### config.mk
export PLATFORM = asap7
export DESIGN_NAME = uart_tx_fifo
export DESIGN_NICKNAME = d
export VERILOG_FILES = /design/src/rtl/uart_pkg.sv /design/src/rtl/sync_fifo.sv /design/src/rtl/uart_tx_fifo.sv
export SDC_FILE = /design/constraint.sdc
export NUM_CORES = 1
export LEC_CHECK = 0
export ABC_AREA = 1
export ABC_CLOCK_PERIOD_IN_PS = 415
export BUFFER_PORTS_ARGS = -buffer_cell BUFx4_ASAP7_75t_R
export CAP_MARGIN = 20
export CELL_PAD_IN_SITES_DETAIL_PLACEMENT = 2
export CELL_PAD_IN_SITES_GLOBAL_PLACEMENT = 2
export CORE_MARGIN = 1
export CORE_UTILIZATION = 40
export CORNER = BC
export DETAILED_ROUTE_END_ITERATION = 6
export PLACE_DENSITY_LB_ADDON = 0.1
export RECOVER_POWER = 25
export SLEW_MARGIN = 20
export SYNTH_ARGS = -nofsm -noshare
export SYNTH_HDL_FRONTEND = slang
export SYNTH_SLANG_ARGS = --single-unit
### constraint.sdc
# times in ps, capacitances in fF
create_clock -name clk -period 415 [get_ports clk]
set_input_delay 20.75 -clock clk [delete_from_list [all_inputs] [get_ports clk]]
set_output_delay 20.75 -clock clk [all_outputs]
set_load 2 [all_outputs]
### src/rtl/uart_pkg.sv
// UART shared definitions: parity codes, TX FSM states
// and a constant clog2 helper used by TX and RX blocks.
package uart_pkg;

  localparam int PAR_NONE = 0;
  localparam int PAR_EVEN = 1;
  localparam int PAR_ODD  = 2;

  typedef enum logic [2:0] {
    ST_IDLE,
    ST_START,
    ST_DATA,
    ST_PARITY,
    ST_STOP
  } tx_state_e;

  function automatic int clog2(input int v);
    int r;
    r = 0;
    while ((1 << r) < v) r++;
    return r;
  endfunction

endpackage

### src/rtl/sync_fifo.sv
// Synchronous FIFO with registered count and
// combinational read of the head entry.
module sync_fifo
  import uart_pkg::*;
#(
  parameter int WIDTH = 8,
  parameter int DEPTH = 16
) (
  input  logic                  clk,
  input  logic                  reset,
  input  logic                  push_i,
  input  logic [WIDTH-1:0]      wdata_i,
  input  logic                  pop_i,
  output logic [WIDTH-1:0]      rdata_o,
  output logic                  full_o,
  output logic                  empty_o,
  output logic [clog2(DEPTH):0] count_o
);

  localparam int AW = clog2(DEPTH);
  localparam int CW = AW + 1;

  if (DEPTH < 2 || (1 << AW) != DEPTH) begin : g_bad_depth
    $error("sync_fifo DEPTH must be a power of 2 >= 2");
  end

  logic [WIDTH-1:0] mem_q [DEPTH];
  logic [AW-1:0]    wptr_q;
  logic [AW-1:0]    rptr_q;
  logic [AW:0]      cnt_q;
  logic             do_push;
  logic             do_pop;

  assign full_o  = (cnt_q == CW'(DEPTH));
  assign empty_o = (cnt_q == '0);
  assign do_push = push_i && !full_o;
  assign do_pop  = pop_i && !empty_o;
  assign rdata_o = mem_q[rptr_q];
  assign count_o = cnt_q;

  always_ff @(posedge clk) begin
    if (do_push) mem_q[wptr_q] <= wdata_i;
  end

  always_ff @(posedge clk or posedge reset) begin
    if (reset) begin
      wptr_q <= '0;
      rptr_q <= '0;
      cnt_q  <= '0;
    end else begin
      if (do_push) wptr_q <= wptr_q + 1'b1;
      if (do_pop)  rptr_q <= rptr_q + 1'b1;
      case ({do_push, do_pop})
        2'b10:   cnt_q <= cnt_q + 1'b1;
        2'b01:   cnt_q <= cnt_q - 1'b1;
        default: cnt_q <= cnt_q;
      endcase
    end
  end

endmodule

### src/rtl/uart_tx_fifo.sv
// FIFO-fed UART transmitter with configurable frame
// format and runtime baud divisor; frames go out back to back.
module uart_tx_fifo
  import uart_pkg::*;
#(
  parameter int CLK_FREQ   = 100_000_000,
  parameter int BAUD_RATE  = 115200,
  parameter int DATA_BITS  = 8,
  parameter int PARITY     = 0,
  parameter int STOP_BITS  = 1,
  parameter int FIFO_DEPTH = 16,
  parameter int DIV_W      = 16
) (
  input  logic                       clk,
  input  logic                       reset,
  input  logic                       s_valid,
  input  logic [DATA_BITS-1:0]       s_data,
  output logic                       s_ready,
  input  logic [DIV_W-1:0]           baud_div,
  output logic                       tx_serial,
  output logic                       tx_busy,
  output logic [clog2(FIFO_DEPTH):0] fifo_count
);

  localparam logic [DIV_W-1:0] DEF_DIV =
    DIV_W'(CLK_FREQ / BAUD_RATE);
  localparam logic [3:0] LAST_DATA = 4'(DATA_BITS - 1);
  localparam logic [3:0] LAST_STOP = 4'(STOP_BITS - 1);

  if (DATA_BITS < 5 || DATA_BITS > 9) begin : g_bad_data
    $error("DATA_BITS must be 5..9");
  end
  if (PARITY < 0 || PARITY > 2) begin : g_bad_par
    $error("PARITY must be 0, 1 or 2");
  end
  if (STOP_BITS < 1 || STOP_BITS > 2) begin : g_bad_stop
    $error("STOP_BITS must be 1 or 2");
  end

  tx_state_e            state_q, state_d;
  logic [DIV_W-1:0]     div_q, div_d;
  logic [DIV_W-1:0]     baud_q, baud_d;
  logic [3:0]           bit_q, bit_d;
  logic [DATA_BITS-1:0] shift_q, shift_d;
  logic                 par_q, par_d;
  logic                 tx_q, tx_d;
  logic                 busy_q, busy_d;
  logic [DATA_BITS-1:0] head;
  logic                 pop;
  logic                 load;
  logic                 full;
  logic                 empty;
  logic                 bit_end;

  sync_fifo #(
    .WIDTH(DATA_BITS),
    .DEPTH(FIFO_DEPTH)
  ) u_fifo (
    .clk    (clk),
    .reset  (reset),
    .push_i (s_valid),
    .wdata_i(s_data),
    .pop_i  (pop),
    .rdata_o(head),
    .full_o (full),
    .empty_o(empty),
    .count_o(fifo_count)
  );

  assign s_ready   = !full;
  assign tx_serial = tx_q;
  assign tx_busy   = busy_q;
  assign bit_end   = (baud_q == div_q - 1'b1);

  always_comb begin
    state_d = state_q;
    div_d   = div_q;
    baud_d  = baud_q + 1'b1;
    bit_d   = bit_q;
    shift_d = shift_q;
    par_d   = par_q;
    tx_d    = tx_q;
    busy_d  = busy_q;
    load    = 1'b0;
    pop     = 1'b0;
    unique case (state_q)
      ST_IDLE: begin
        baud_d = '0;
        load   = !empty;
      end
      ST_START: begin
        if (bit_end) begin
          baud_d  = '0;
          bit_d   = '0;
          tx_d    = shift_q[0];
          state_d = ST_DATA;
        end
      end
      ST_DATA: begin
        if (bit_end) begin
          baud_d  = '0;
          shift_d = shift_q >> 1;
          if (bit_q == LAST_DATA) begin
            bit_d = '0;
            if (PARITY != PAR_NONE) begin
              tx_d    = par_q;
              state_d = ST_PARITY;
            end else begin
              tx_d    = 1'b1;
              state_d = ST_STOP;
            end
          end else begin
            bit_d = bit_q + 1'b1;
            tx_d  = shift_q[1];
          end
        end
      end
      ST_PARITY: begin
        if (bit_end) begin
          baud_d  = '0;
          tx_d    = 1'b1;
          state_d = ST_STOP;
        end
      end
      ST_STOP: begin
        if (bit_end) begin
          baud_d = '0;
          if (bit_q == LAST_STOP) begin
            load = !empty;
            if (empty) begin
              tx_d    = 1'b1;
              busy_d  = 1'b0;
              state_d = ST_IDLE;
            end
          end else begin
            bit_d = bit_q + 1'b1;
          end
        end
      end
      default: state_d = ST_IDLE;
    endcase
    // Frame start shared by IDLE and the zero-gap stop exit.
    if (load) begin
      pop     = 1'b1;
      div_d   = (baud_div == '0) ? DEF_DIV : baud_div;
      shift_d = head;
      par_d   = (PARITY == PAR_ODD) ? ~^head : ^head;
      tx_d    = 1'b0;
      busy_d  = 1'b1;
      baud_d  = '0;
      state_d = ST_START;
    end
  end

  always_ff @(posedge clk or posedge reset) begin
    if (reset) begin
      state_q <= ST_IDLE;
      div_q   <= DEF_DIV;
      baud_q  <= '0;
      bit_q   <= '0;
      shift_q <= '0;
      par_q   <= 1'b0;
      tx_q    <= 1'b1;
      busy_q  <= 1'b0;
    end else begin
      state_q <= state_d;
      div_q   <= div_d;
      baud_q  <= baud_d;
      bit_q   <= bit_d;
      shift_q <= shift_d;
      par_q   <= par_d;
      tx_q    <= tx_d;
      busy_q  <= busy_d;
    end
  end

endmodule

==> results by group, run 1 <==
Status
  – Status: finished clean

Die
  – CORE AREA: 360 µm²
  – Height of the die: 21.1 µm
  – Die Wd: 21.1 µm
  – Starting Density: 0.405
  – I/O pin cnt: 35
  – # rows: 70
  – Die Area: 446 µm²

Hold path
  – Min-delay worst type: in -> reg

Clocking
  – CTS buffer count: 17
  – CTS max path bufs: 2
  – TritonCTS clock tree: done
  – Root Driver: BUFx4
  – Clk sink count: 190
  – CTS H-tree depth: 4
  – Clock Latency Late Sink: 65 ps
  – Clk pin slew, worst setup/hold paths: 15 ps

Placement
  – Buffers on Ports: 34
  – RePlAce Congestion: 0.562
  – Dpl hpwl: 2280 µm

Synthesis
  – Largest family of logic cells by synthesized area: compound AO/OA/AOI/OAI gates
  – #FFs+latches synth: 190
  – Simple-Gate Fraction of Synth Area: 0.213
  – Adder and majority gate portion of the synthesized area: 0.00140
  – Most used flip-flop cell after synthesis: DFFHQNx1
  – Top cells by count, synth: 163 x OA21x2, 159 x NAND2x1, 128 x DFFHQNx1
  – Most frequent cell after synthesis: OA21x2
  – Count of different cell masters after synthesis: 43
  – Sequential share of the synthesized area: 0.416
  – Area contributors post-synth: DFFHQNx1 26%, DFFASRHQNx1 16%, OA21x2 11%
  – YS warnings: 1
  – Leading area contributor after synthesis: DFFHQNx1
  – Async SR Flop Fraction: 0.326
  – Post-Syn Area: 146 µm²
  – Compound-Gate Fraction of Synth Area: 0.270
  – Syn Inst Count: 1095
  – Top-area cell type share of the netlist area: 0.256
  – Xor and xnor area share after synthesis: 0.0365
  – Avg Cell Area, Syn: 0.133 µm²

Critical path
  – Arrival time worst endpoint: 440 ps
  – Critical setup path kind: reg -> reg
  – Critical Path RT: 463 ps
  – Critical-path maximum fanout: 8
  – Crit. End Element: register
  – Critical Path Start Type: register

STA
  – Slew Limit Fails: 0
  – Post-layout min period: 392 ps
  – Peak Freq: 2550 MHz
  – Unrepaired setup endpoints after global routing: false
  – Setup-failing EPs final: 0
  – WHS: 3.15 ps
  – Hold Fails Final Rpt: 0
  – Slew Limit Headroom: 0.144
  – Clock skew: 4.96 ps
  – Worst-margin pin slew: 274 ps
  – Tcrit/Tclk final: 0.944
  – Sum of negative setup slack: 0 ps

Drt
  – DRC violations left: 0
  – 1st-iter DRT viols: 199
  – Routed Antenna Nets: 0
  – Pre-Repair DR Iteration Count: 4
  – Vias per cell: 7.13
  – Wire per inst: 2.44 µm
  – DR vias: 9842
  – Final WL: 3370 µm

Layout
  – Multi-input gate area: 76.1 µm²
  – Reg area: 60.8 µm²
  – Share of layout cells above drive strength 1: 0.314
  – Fillcell total: 2316
  – Ant. Diodes: 0
  – Total Nets Final: 1256
  – Area growth syn-to-layout: 12.1%

Global route
  – Grt ovf: 0
  – Largest net degree at the start of global routing: 36
  – Gr usage total: 0.0934
  – Number of global-route vias before repair: 9588
  – First-pass GRT wire length: 5280 µm

Power and ir drop
  – Pleak: 97.8 nW
  – Max IR drop VDD: 4.38 mV
  – P per Cell Area: 19300 nW/µm²

Run
  – Max cap viols: 0
## power by group
group / leakage [nW] / internal (mW) / total (mW) / switching [mW]
Clock: 5.67 / 0.386 / 0.653 / 0.267
Sequential: 25.5 / 1.14 / 1.35 / 0.211
Combinational: 66.6 / 0.644 / 1.15 / 0.511
## worst max-delay path, stage by stage (launching register included)
cell	delay (ps)
DFFASRHQNx1	58
NAND2x2	25
NOR2x2	27
NAND2x2	27
INVx4	15
AOI21x1	15
OAI21x1	10
NAND2x1	16
NOR2x1	16
NAND2x2	14
NOR3x1	11
OAI21x1	16
NOR2x1	21
FAx1	32
INVx1	19
OAI21x1	12
INVx1	10
NOR2x1	10
AOI21x1	9
NOR2x1	9
## sequential cells by signal (all words and copies together), names as in the netlist
name	flops
state_q	3
tx_serial	1
u_fifo.mem_q	128
baud_q	16
tx_busy	1
shift_q	8
u_fifo.count_o	5
div_q	16
u_fifo.wptr_q	4
bit_q	4
u_fifo.rptr_q	4
## per-layer routing
metal | part of all wire | wire length (µm) | vias up | global-route usage
M1 | - | - | 3826 | -
M2 | 0.42 | 1420 | 5716 | 0.211
M3 | 0.53 | 1790 | 261 | 0.206
M4 | 0.034 | 115 | 39 | 0.0146
M5 | 0.014 | 48 | 0 | 0.0181
M6 | 0 | 0 | 0 | 0
M7 | 0 | 0 | - | 0
## metrics by stage
step / power [mW] / area (µm²) / utilization / cells / worst slack, ps
after floorplan: 2.38 / 149 / - / 1156 / 53.1
after global placement: 2.50 / 153 / 0.424 / 1283 / 28.5
after detailed placement: 2.51 / 153 / 0.424 / 1283 / 20.8
after CTS: 3.18 / 164 / 0.454 / 1378 / 16.1
after global routing: 3.27 / 164 / 0.455 / 1381 / 0.463
final: 3.16 / 164 / 0.455 / 1381 / 23.3
## layout by cell type (no fill, tap or decap), types with 4 or more instances in the layout
cell         instances
OA21x2             163
NAND2x1            159
DFFHQNx1           128
AO21x1             106
INVx1               94
NOR2x1              90
BUFx2               66
DFFASRHQNx1         62
TIEHIx1             62
OAI21x1             42
BUFx4               35
AND3x1              31
AOI21x1             29
XOR2x2              22
AND2x2              16
BUFx10              16
BUFx3               15
AO221x1             12
AO21x2              10
XNOR2x2              8
NAND2x2              7
NAND3x1              7
OR4x1                7
NOR2x2               5
OA211x2              5
NOR3x1               4
INVx2                4
## path summary, 6_finish.rpt
kind	startpoint	end	slack, ps	depth (start not counted)
setup / recovery	div_q[0]$_DFFE_PP0P_	u_fifo.count_o[4]$_DFFE_PP0P_	23	19
hold / removal	s_data[3]	u_fifo.mem_q[3][3]$_DFFE_PP_	3	4
setup reg to reg	div_q[0]$_DFFE_PP0P_	u_fifo.count_o[4]$_DFFE_PP0P_	23	19
hold reg to reg	shift_q[0]$_DFFE_PP0P_	shift_q[0]$_DFFE_PP0P_	37	1
max in group asynchronous	reset	baud_q[2]$_DFF_PP0_	230	5
min in group asynchronous	reset	u_fifo.count_o[3]$_DFFE_PP0P_	32	4
## kinds of logic after synthesis
group	Yosys count
other	1
buffers and inverters	158
adder cells (fa/ha/maj)	1
AND/OR/NAND/NOR	334
flip-flops	190
XOR/XNOR	33
AO/OA/AOI/OAI	378
## timing repair
action | 4_1_cts | 5_1_grt
resized for setup | 0 | 0
endpoints found under the setup margin | 0 | 1
setup buffers | 0 | 3
hold buffers | 63 | 0
endpoints found under the hold margin | 163 | 0
## area by class of cell
type / count / area share
Inverter: 98 / 0.0267
Multi-Input combinational cell: 746 / 0.464
Timing Repair Buffer: 113 / 0.0577
Clock buffer: 27 / 0.0345
Clock inverter: 5 / 0.00374
Sequential cell: 190 / 0.371
Tie cell: 62 / 0.0166
Tap cell: 140 / 0.0249
No activity file was read; power rests on OpenSTA's default activity.
==> inputs of run 2 (changes only) <==
--- a/config.mk
+++ b/config.mk
@@ -20,4 +20,6 @@
 export SLEW_MARGIN = 20
 export SYNTH_ARGS = -nofsm -noshare
 export SYNTH_HDL_FRONTEND = slang
+export SYNTH_HIERARCHICAL = 1
+export SYNTH_MINIMUM_KEEP_SIZE = 0
 export SYNTH_SLANG_ARGS = --single-unit
==> run 2 against run 1 <==
Against the previous run: utilization up 0.38 points; via count up 4.5%; combinational power up 83%; final cell count up 6.6%; setup slack worse by 8.3 ps; sequential share of layout area down 2.5 points; clock power down 12%.
==> results by group, run 2 <==
Drt
  – 1st-iter DRT viols: 152 (-24%)
  – Vias per cell: 6.98 (-2.0%)
  – Final WL: 3540 µm (+4.8%)
  – Wl on M2: 1480 µm (+4.2%)
  – DRC violations left: 0 (unchanged)
  – Wire per inst: 2.40 µm (-1.7%)
  – DR vias: 10300 (+4.5%)
  – M4 WL: 121 µm (+5.2%)
  – Pre-Repair DR Iteration Count: 4 (unchanged)
  – Routed wl M3: 1900 µm (+6.2%)
  – Routed Antenna Nets: 0 (unchanged)

STA
  – Peak Freq: 2500 MHz (-2.1%)
  – Hold Fails Final Rpt: 0 (unchanged)
  – Slew Limit Headroom: 0.389 (+0.245)
  – Post-layout min period: 400 ps (+8.32 ps)
  – Clock skew: 6.25 ps (+1.29 ps)
  – Setup-failing EPs final: 0 (unchanged)
  – Worst-margin pin slew: 195 ps (-78.5 ps)
  – Tcrit/Tclk final: 0.964 (+0.0200)
  – Sum of negative setup slack: 0 ps (unchanged)
  – Slew Limit Fails: 0 (unchanged)

Clocking
  – Clock Latency Late Sink: 67 ps (+2 ps)
  – CTS H-tree depth: 4 (unchanged)
  – CTS max path bufs: 2 (unchanged)
  – CTS buffer count: 17 (unchanged)
  – Clk sink count: 190 (unchanged)
  – Root Driver: BUFx4
  – Clk pin slew, worst setup/hold paths: 15 ps (about the same)
  – TritonCTS clock tree: done

Critical path
  – Arrival time worst endpoint: 450 ps (+9 ps)
  – Critical-path maximum fanout: 5 (-3)
  – Buffers & Inverters on Critical Path: 7 (+4)
  – Critical path's largest stage delay: 50 ps (-8 ps)
  – Critical Path Start Type: register
  – Crit. End Element: register
  – Reg2Reg Depth: 25 (+6)
  – Critical Path RT: 465 ps (about the same)
  – Delay-heaviest family, CP: simple AND/OR/NAND/NOR gates
  – Critical setup path kind: reg -> reg
  – Slowest CP cell: DFFASRHQNx1
  – CP Depth: 25 (+6)
  – CP dominant cell by count: NAND2x1

Synthesis
  – Post-Syn Area: 157 µm² (+7.2%)
  – Most frequent cell after synthesis: NAND2x1
  – Most used flip-flop cell after synthesis: DFFHQNx1
  – Avg Cell Area, Syn: 0.135 µm² (+1.5%)
  – #FFs+latches synth: 190 (unchanged)
  – Leading area contributor after synthesis: DFFHQNx1
  – Top-area cell type share of the netlist area: 0.238 (-0.0172)
  – Top cells by count, synth: 217 x NAND2x1, 139 x OA21x2, 129 x AO21x1
  – Syn Inst Count: 1157 (+5.7%)
  – Area contributors post-synth: DFFHQNx1 24%, DFFASRHQNx1 15%, NAND2x1 12%
  – YS warnings: 33 (+32)
  – Count of different cell masters after synthesis: 39 (-9.3%)
  – Async SR Flop Fraction: 0.326 (unchanged)
  – Sequential share of the synthesized area: 0.388 (-0.0280)

Global route
  – First-pass GRT wire length: 5540 µm (+5.0%)
  – Largest net degree at the start of global routing: 65 (+81%)
  – Number of global-route vias before repair: 10200 (+6.5%)
  – Grt ovf: 0 (unchanged)
  – Gr usage total: 0.0918 (-0.00155)

Power and ir drop
  – Tot Pwr: 4.15 mW (+31%)
  – Internal power: 2.50 mW (+15%)
  – Comb power frac: 0.510 (+0.145)
  – P per Cell Area: 23600 nW/µm² (+22%)
  – Clock power share: 0.139 (-0.067)
  – Psw: 1.65 mW (+67%)
  – Pleak: 102 nW (+4.3%)
  – Sw Share: 0.397 (+0.0843)
  – Flop pwr share: 0.351 (-0.077)
  – Max IR drop VDD: 4.38 mV (about the same)

Die
  – Die Wd: 21.8 µm (+3.2%)
  – # rows: 72 (+2.9%)
  – Starting Density: 0.409 (+0.00325)
  – Height of the die: 21.8 µm (+3.2%)
  – I/O pin cnt: 35 (unchanged)
  – Die Area: 475 µm² (+6.5%)
  – CORE AREA: 383 µm² (+6.4%)

Placement
  – Placed Area: 163 µm² (+6.9%)
  – RePlAce Congestion: 0.529 (-5.9%)
  – Dpl hpwl: 2300 µm (+0.53%)
  – Buffers on Ports: 34 (unchanged)
  – Placed Cells: 1358 (+5.8%)

Layout
  – Highest-count cells in the layout ignoring fill and taps: 215 x NAND2x1, 139 x OA21x2, 129 x AO21x1
  – Max reg flops: 128 (unchanged)
  – Ant. Diodes: 0 (unchanged)
  – Total Nets Final: 1344 (+7.0%)
  – Share of layout cells above drive strength 1: 0.308 (-0.00628)
  – Largest regs: u_fifo/mem_q x128, baud_q x16, div_q x16
  – Final Instance Area: 176 µm² (+7.2%)
  – Fillcell total: 2401 (+3.7%)
  – Commonest non-fill, non-tap cell in the layout: NAND2x1
  – Layout Cells excl Fill: 1472 (+6.6%)
  – Area growth syn-to-layout: 12.1% (about the same)
  – Reg with most FFs: u_fifo/mem_q

Hold path
  – Min-delay worst type: in -> async

Run
  – Max cap viols: 0 (unchanged)

Status
  – Status: finished clean
## run 2: per-stage QoR
stage               utilization  hold slack, ps  setup WS, ps
floorplan                     -            23.3         -45.7
global placement          0.426            37.4          9.23
detailed placement        0.426            38.4          4.27
CTS                       0.455           0.742        0.0578
global route              0.458           0.641         -6.24
finish                    0.458            2.71          14.9
## run 2: metal layers
layer / up-vias / track usage / share of wire
M1: 4042 / - / -
M2: 5956 / 0.207 / 0.42
M3: 246 / 0.204 / 0.54
M4: 36 / 0.0182 / 0.034
M5: 0 / 0.0125 / 0.0093
M6: 0 / 0 / 0
M7: - / 0 / 0
## run 2: logic make-up (layout without fill, tap and decap cells)
logic type,count (synthesis),in the layout,synth area share
flops,190,190,0.388
fa+ha+maj,3,3,0.00344
buf+inv,155,266,0.0677
xor+xnor,31,31,0.0318
other cells,2,62,0.000559
simple gates,396,396,0.259
compound gates,380,380,0.249
## run 2: area by class of cell
class / count / area (µm²) / share of cell area
Sequential cell: 190 / 60.8 / 0.346
Clock buffer: 21 / 3.91 / 0.0222
Tie cell: 62 / 2.71 / 0.0154
Multi-Input combinational cell: 810 / 85.6 / 0.487
Inverter: 89 / 3.99 / 0.0227
Clock inverter: 11 / 2.01 / 0.0115
Timing Repair Buffer: 145 / 12.4 / 0.0706
Tap cell: 144 / 4.20 / 0.0239
## run 2: repair_timing
action,4_1_cts,5_1_grt
setup endpoints to repair,1,3
gates resized for setup,1,3
hold endpoints to repair,159,0
hold buffers,66,0
setup buffers,2,14
pin swaps,6,9
## run 2: final timing paths
path                                             start                            end  slack, ps
worst max-delay path              div_q[2]$_DFFE_PP1P_  u_fifo/count_o[3]$_DFFE_PP0P_         15
worst min-delay path                             reset  u_fifo/count_o[2]$_DFFE_PP0P_          3
worst min register to register  shift_q[0]$_DFFE_PP0P_         shift_q[0]$_DFFE_PP0P_         38
min in group clk                           baud_div[2]           div_q[2]$_DFFE_PP1P_          4
worst max register to register    div_q[2]$_DFFE_PP1P_  u_fifo/count_o[3]$_DFFE_PP0P_         15
max in group asynchronous                        reset            baud_q[9]$_DFF_PP0_        306
## run 2: worst min-delay path, stage by stage
cell	delay [ps]
BUFx2	11
BUFx4	17
BUFx2	13
INVx1	34
## run 2: power by group through the flow
stage	clock, mW	sequential, mW	combinational (mW)
6_report	0.576	1.46	2.11
3_5_place_dp	0	1.48	2.03
3_3_place_gp	0	1.48	2.02
4_1_cts	0.584	1.46	2.08
2_1_floorplan	0	1.45	1.86
5_1_grt	0.602	1.48	2.22
==> inputs of run 3 (changes only) <==
--- a/config.mk
+++ b/config.mk
@@ -9,13 +9,10 @@
 export ABC_CLOCK_PERIOD_IN_PS = 415
 export BUFFER_PORTS_ARGS = -buffer_cell BUFx4_ASAP7_75t_R
 export CAP_MARGIN = 20
-export CELL_PAD_IN_SITES_DETAIL_PLACEMENT = 2
-export CELL_PAD_IN_SITES_GLOBAL_PLACEMENT = 2
 export CORE_MARGIN = 1
 export CORE_UTILIZATION = 40
 export CORNER = BC
 export DETAILED_ROUTE_END_ITERATION = 6
-export PLACE_DENSITY_LB_ADDON = 0.1
 export RECOVER_POWER = 25
 export SLEW_MARGIN = 20
 export SYNTH_ARGS = -nofsm -noshare
==> run 3 against run 2 <==
Against the previous run: die area unchanged; routed wire length decreased by 11%; sequential cell count unchanged; hold slack improved by 1.3 ps; design area is 0.97% higher; combinational power is essentially flat; setup slack lost 1.2 ps; non-clock buffer count is 7 higher; clock-buffer cell count increased by 2; global-route usage down 1.0 points; register-to-register slack barely moved; final cell count grew 0.48%; largest cell class unchanged.
==> results by group, run 3 (synthesized netlist as in run 2, its figures left out) <==
STA
  – Setup-failing EPs final: 0 (unchanged)
  – Worst-margin pin slew: 187 ps (-7.95 ps)
  – Hold Fails Final Rpt: 0 (unchanged)
  – Tcrit/Tclk final: 0.967 (+0.00281)
  – Clock skew: 11.9 ps (+5.68 ps)
  – Setup WS post-layout: 13.8 ps (-1.17 ps)
  – Slew Limit Fails: 0 (unchanged)
  – Post-layout min period: 401 ps (+1.17 ps)
  – Slew Limit Headroom: 0.414 (+0.0249)
  – Peak Freq: 2490 MHz (-0.29%)

Critical path
  – Slowest CP cell: DFFASRHQNx1
  – Critical Path RT: 463 ps (-2 ps)
  – Arrival time worst endpoint: 449 ps (about the same)
  – Buffers & Inverters on Critical Path: 6 (-1)
  – Delay-heaviest family, CP: simple AND/OR/NAND/NOR gates
  – Critical R2R Launch: div_q[1]$_DFFE_PP0P_
  – Critical Path Start Type: register
  – Flop2flop setup slack: 14 ps (about the same)
  – Critical-path maximum fanout: 5 (unchanged)
  – Critical setup path kind: reg -> reg
  – Critical path's largest stage delay: 50 ps (about the same)
  – Critical-path cell list: NAND2x2, NOR2x2, BUFx6f, NAND2x2, INVx2, NAND3x2, XOR2x2, NAND3x2, NOR2x2, AOI21x1, NOR2x1, INVx3, AOI21x1, NAND2x1, INVx2, FAx1, INVx1, FAx1, INVx1, OAI21x1, NAND2x1, XOR2x2
  – Worst R2R End: u_fifo/count_o[3]$_DFFE_PP0P_
  – Reg2Reg Depth: 22 (-12%)
  – Crit. End Element: register

Hold path
  – Worst hold path startpoint: baud_div[8]
  – Worst hold stages: 5
  – Min-delay worst type: in -> reg
  – Worst hold endpoint: div_q[8]$_DFFE_PP1P_

Global route
  – Largest net degree at the start of global routing: 65 (unchanged)
  – Gr usage total: 0.0818 (-0.0100)
  – First-pass GRT wire length: 4970 µm (-10%)
  – Grt ovf: 0 (unchanged)
  – Number of global-route vias before repair: 9485 (-7.1%)

Drt
  – Vias per cell: 6.94 (-0.63%)
  – Pre-Repair DR Iteration Count: 3 (-1)
  – Final WL: 3160 µm (-11%)
  – Routed Antenna Nets: 0 (unchanged)
  – 1st-iter DRT viols: 133 (-13%)
  – DRC violations left: 0 (unchanged)
  – Wire per inst: 2.13 µm (-11%)
  – DR vias: 10300 (-0.16%)

Power and ir drop
  – Tot Pwr: 4.21 mW (+1.5%)
  – P per Cell Area: 23700 nW/µm² (+0.50%)
  – Pleak: 103 nW (+1.1%)
  – Comb power frac: 0.502 (-0.008)
  – Max IR drop VDD: 5.36 mV (+22%)
  – Clock power share: 0.153 (+0.014)
  – Psw: 1.63 mW (-1.0%)
  – Flop pwr share: 0.345 (-0.006)
  – Internal power: 2.58 mW (+3.1%)
  – Sw Share: 0.387 (-0.00969)

Die
  – # rows: 72 (unchanged)
  – CORE AREA: 383 µm² (unchanged)
  – Height of the die: 21.8 µm (unchanged)
  – Starting Density: 0.409 (unchanged)
  – Die Area: 475 µm² (unchanged)
  – Die Wd: 21.8 µm (unchanged)
  – I/O pin cnt: 35 (unchanged)

Clocking
  – Clk pin slew, worst setup/hold paths: 14 ps (about the same)
  – Root Driver: BUFx4
  – TritonCTS clock tree: done
  – CTS H-tree depth: 4 (unchanged)
  – CTS max path bufs: 2 (unchanged)
  – CTS buffer count: 17 (unchanged)
  – Clk sink count: 190 (unchanged)
  – Clock Latency Late Sink: 71 ps (+4 ps)

Layout
  – Reg area: 60.8 µm² (unchanged)
  – Fillcell total: 1957 (-18%)
  – Max reg flops: 128 (unchanged)
  – Commonest non-fill, non-tap cell in the layout: NAND2x1
  – Multi-input gate area: 85.6 µm² (unchanged)
  – Total Nets Final: 1351 (+0.52%)
  – Largest regs: u_fifo/mem_q x128, baud_q x16, div_q x16
  – Post-route core utilization: 0.463 (+0.00445)
  – Ant. Diodes: 0 (unchanged)
  – Highest-count cells in the layout ignoring fill and taps: 215 x NAND2x1, 139 x OA21x2, 129 x AO21x1
  – Final Instance Area: 177 µm² (+0.97%)
  – Reg with most FFs: u_fifo/mem_q
  – Share of layout cells above drive strength 1: 0.312 (+0.00438)
  – Area growth syn-to-layout: 13.2%

Placement
  – Dpl hpwl: 2040 µm (-11%)
  – DP Worst Slack: -0.0908 ps (-4.37 ps)
  – RePlAce Congestion: 0.557 (+5.2%)
  – Buffers on Ports: 34 (unchanged)
  – Placed Area: 163 µm² (-0.14%)

Run
  – Max cap viols: 0 (unchanged)

Status
  – Status: finished clean
==> run 3: power groups by stage <==
stage | clock network (mW) | registers, mW | logic [mW]
2_1_floorplan | 0 | 1.45 | 1.86
3_3_place_gp | 0 | 1.47 | 1.99
3_5_place_dp | 0 | 1.48 | 2.00
4_1_cts | 0.649 | 1.45 | 2.06
5_1_grt | 0.671 | 1.47 | 2.21
6_report | 0.643 | 1.45 | 2.11
==> run 3: final cells by class <==
class,instances,share of cell area
Multi-Input combinational cell,810,0.483
Tap cell,144,0.0237
Clock buffer,23,0.0266
Tie cell,62,0.0153
Inverter,89,0.0226
Clock inverter,9,0.0133
Sequential cell,190,0.343
Timing Repair Buffer,152,0.0729
==> run 3: routing by layer <==
| metal | wire, µm | track usage | share of wire |
|---|---|---|---|
| M7 | 0 | 0 | 0 |
| M6 | 0 | 0 | 0 |
| M5 | 32 | 0.0146 | 0.010 |
| M4 | 173 | 0.0190 | 0.055 |
| M3 | 1590 | 0.169 | 0.51 |
| M2 | 1360 | 0.194 | 0.43 |
==> run 3: metrics by stage <==
step | TNS [ps] | hold slack (ps) | cells
final | 0 | 3.99 | 1479
after detailed placement | -0.0908 | 38.0 | 1356
after global routing | -3.05 | 0.792 | 1479
after floorplan | -101 | 23.3 | 1217
after CTS | 0 | 0.0207 | 1457
after global placement | 0 | 37.6 | 1356
==> run 3: tightest hold or removal path, delay by kind of cell <==
kind	cells	cell delay, ps
buffers and inverters	3	35
AO/OA/AOI/OAI	2	22
==> run 3: timing repair <==
action | 4_1_cts | 5_1_grt
pin swaps | 3 | 13
cloned | 0 | 0
hold buffers | 67 | 3
setup buffers | 2 | 19
endpoints found under the setup margin | 1 | 3
gates resized for setup | 1 | 9
endpoints found under the hold margin | 173 | 9
==> run 3: worst max path at each step <==
stage | startpoint | endpoint | cells past startpoint
finish | div_q[1]$_DFFE_PP0P_ | u_fifo/count_o[3]$_DFFE_PP0P_ | 22
global route | div_q[1]$_DFFE_PP0P_ | u_fifo/count_o[3]$_DFFE_PP0P_ | 22
CTS | div_q[1]$_DFFE_PP0P_ | u_fifo/count_o[3]$_DFFE_PP0P_ | 25
detailed placement | div_q[3]$_DFFE_PP0P_ | u_fifo/count_o[3]$_DFFE_PP0P_ | 22
global placement | div_q[3]$_DFFE_PP0P_ | u_fifo/count_o[3]$_DFFE_PP0P_ | 22
floorplan | div_q[3]$_DFFE_PP0P_ | u_fifo/count_o[3]$_DFFE_PP0P_ | 24
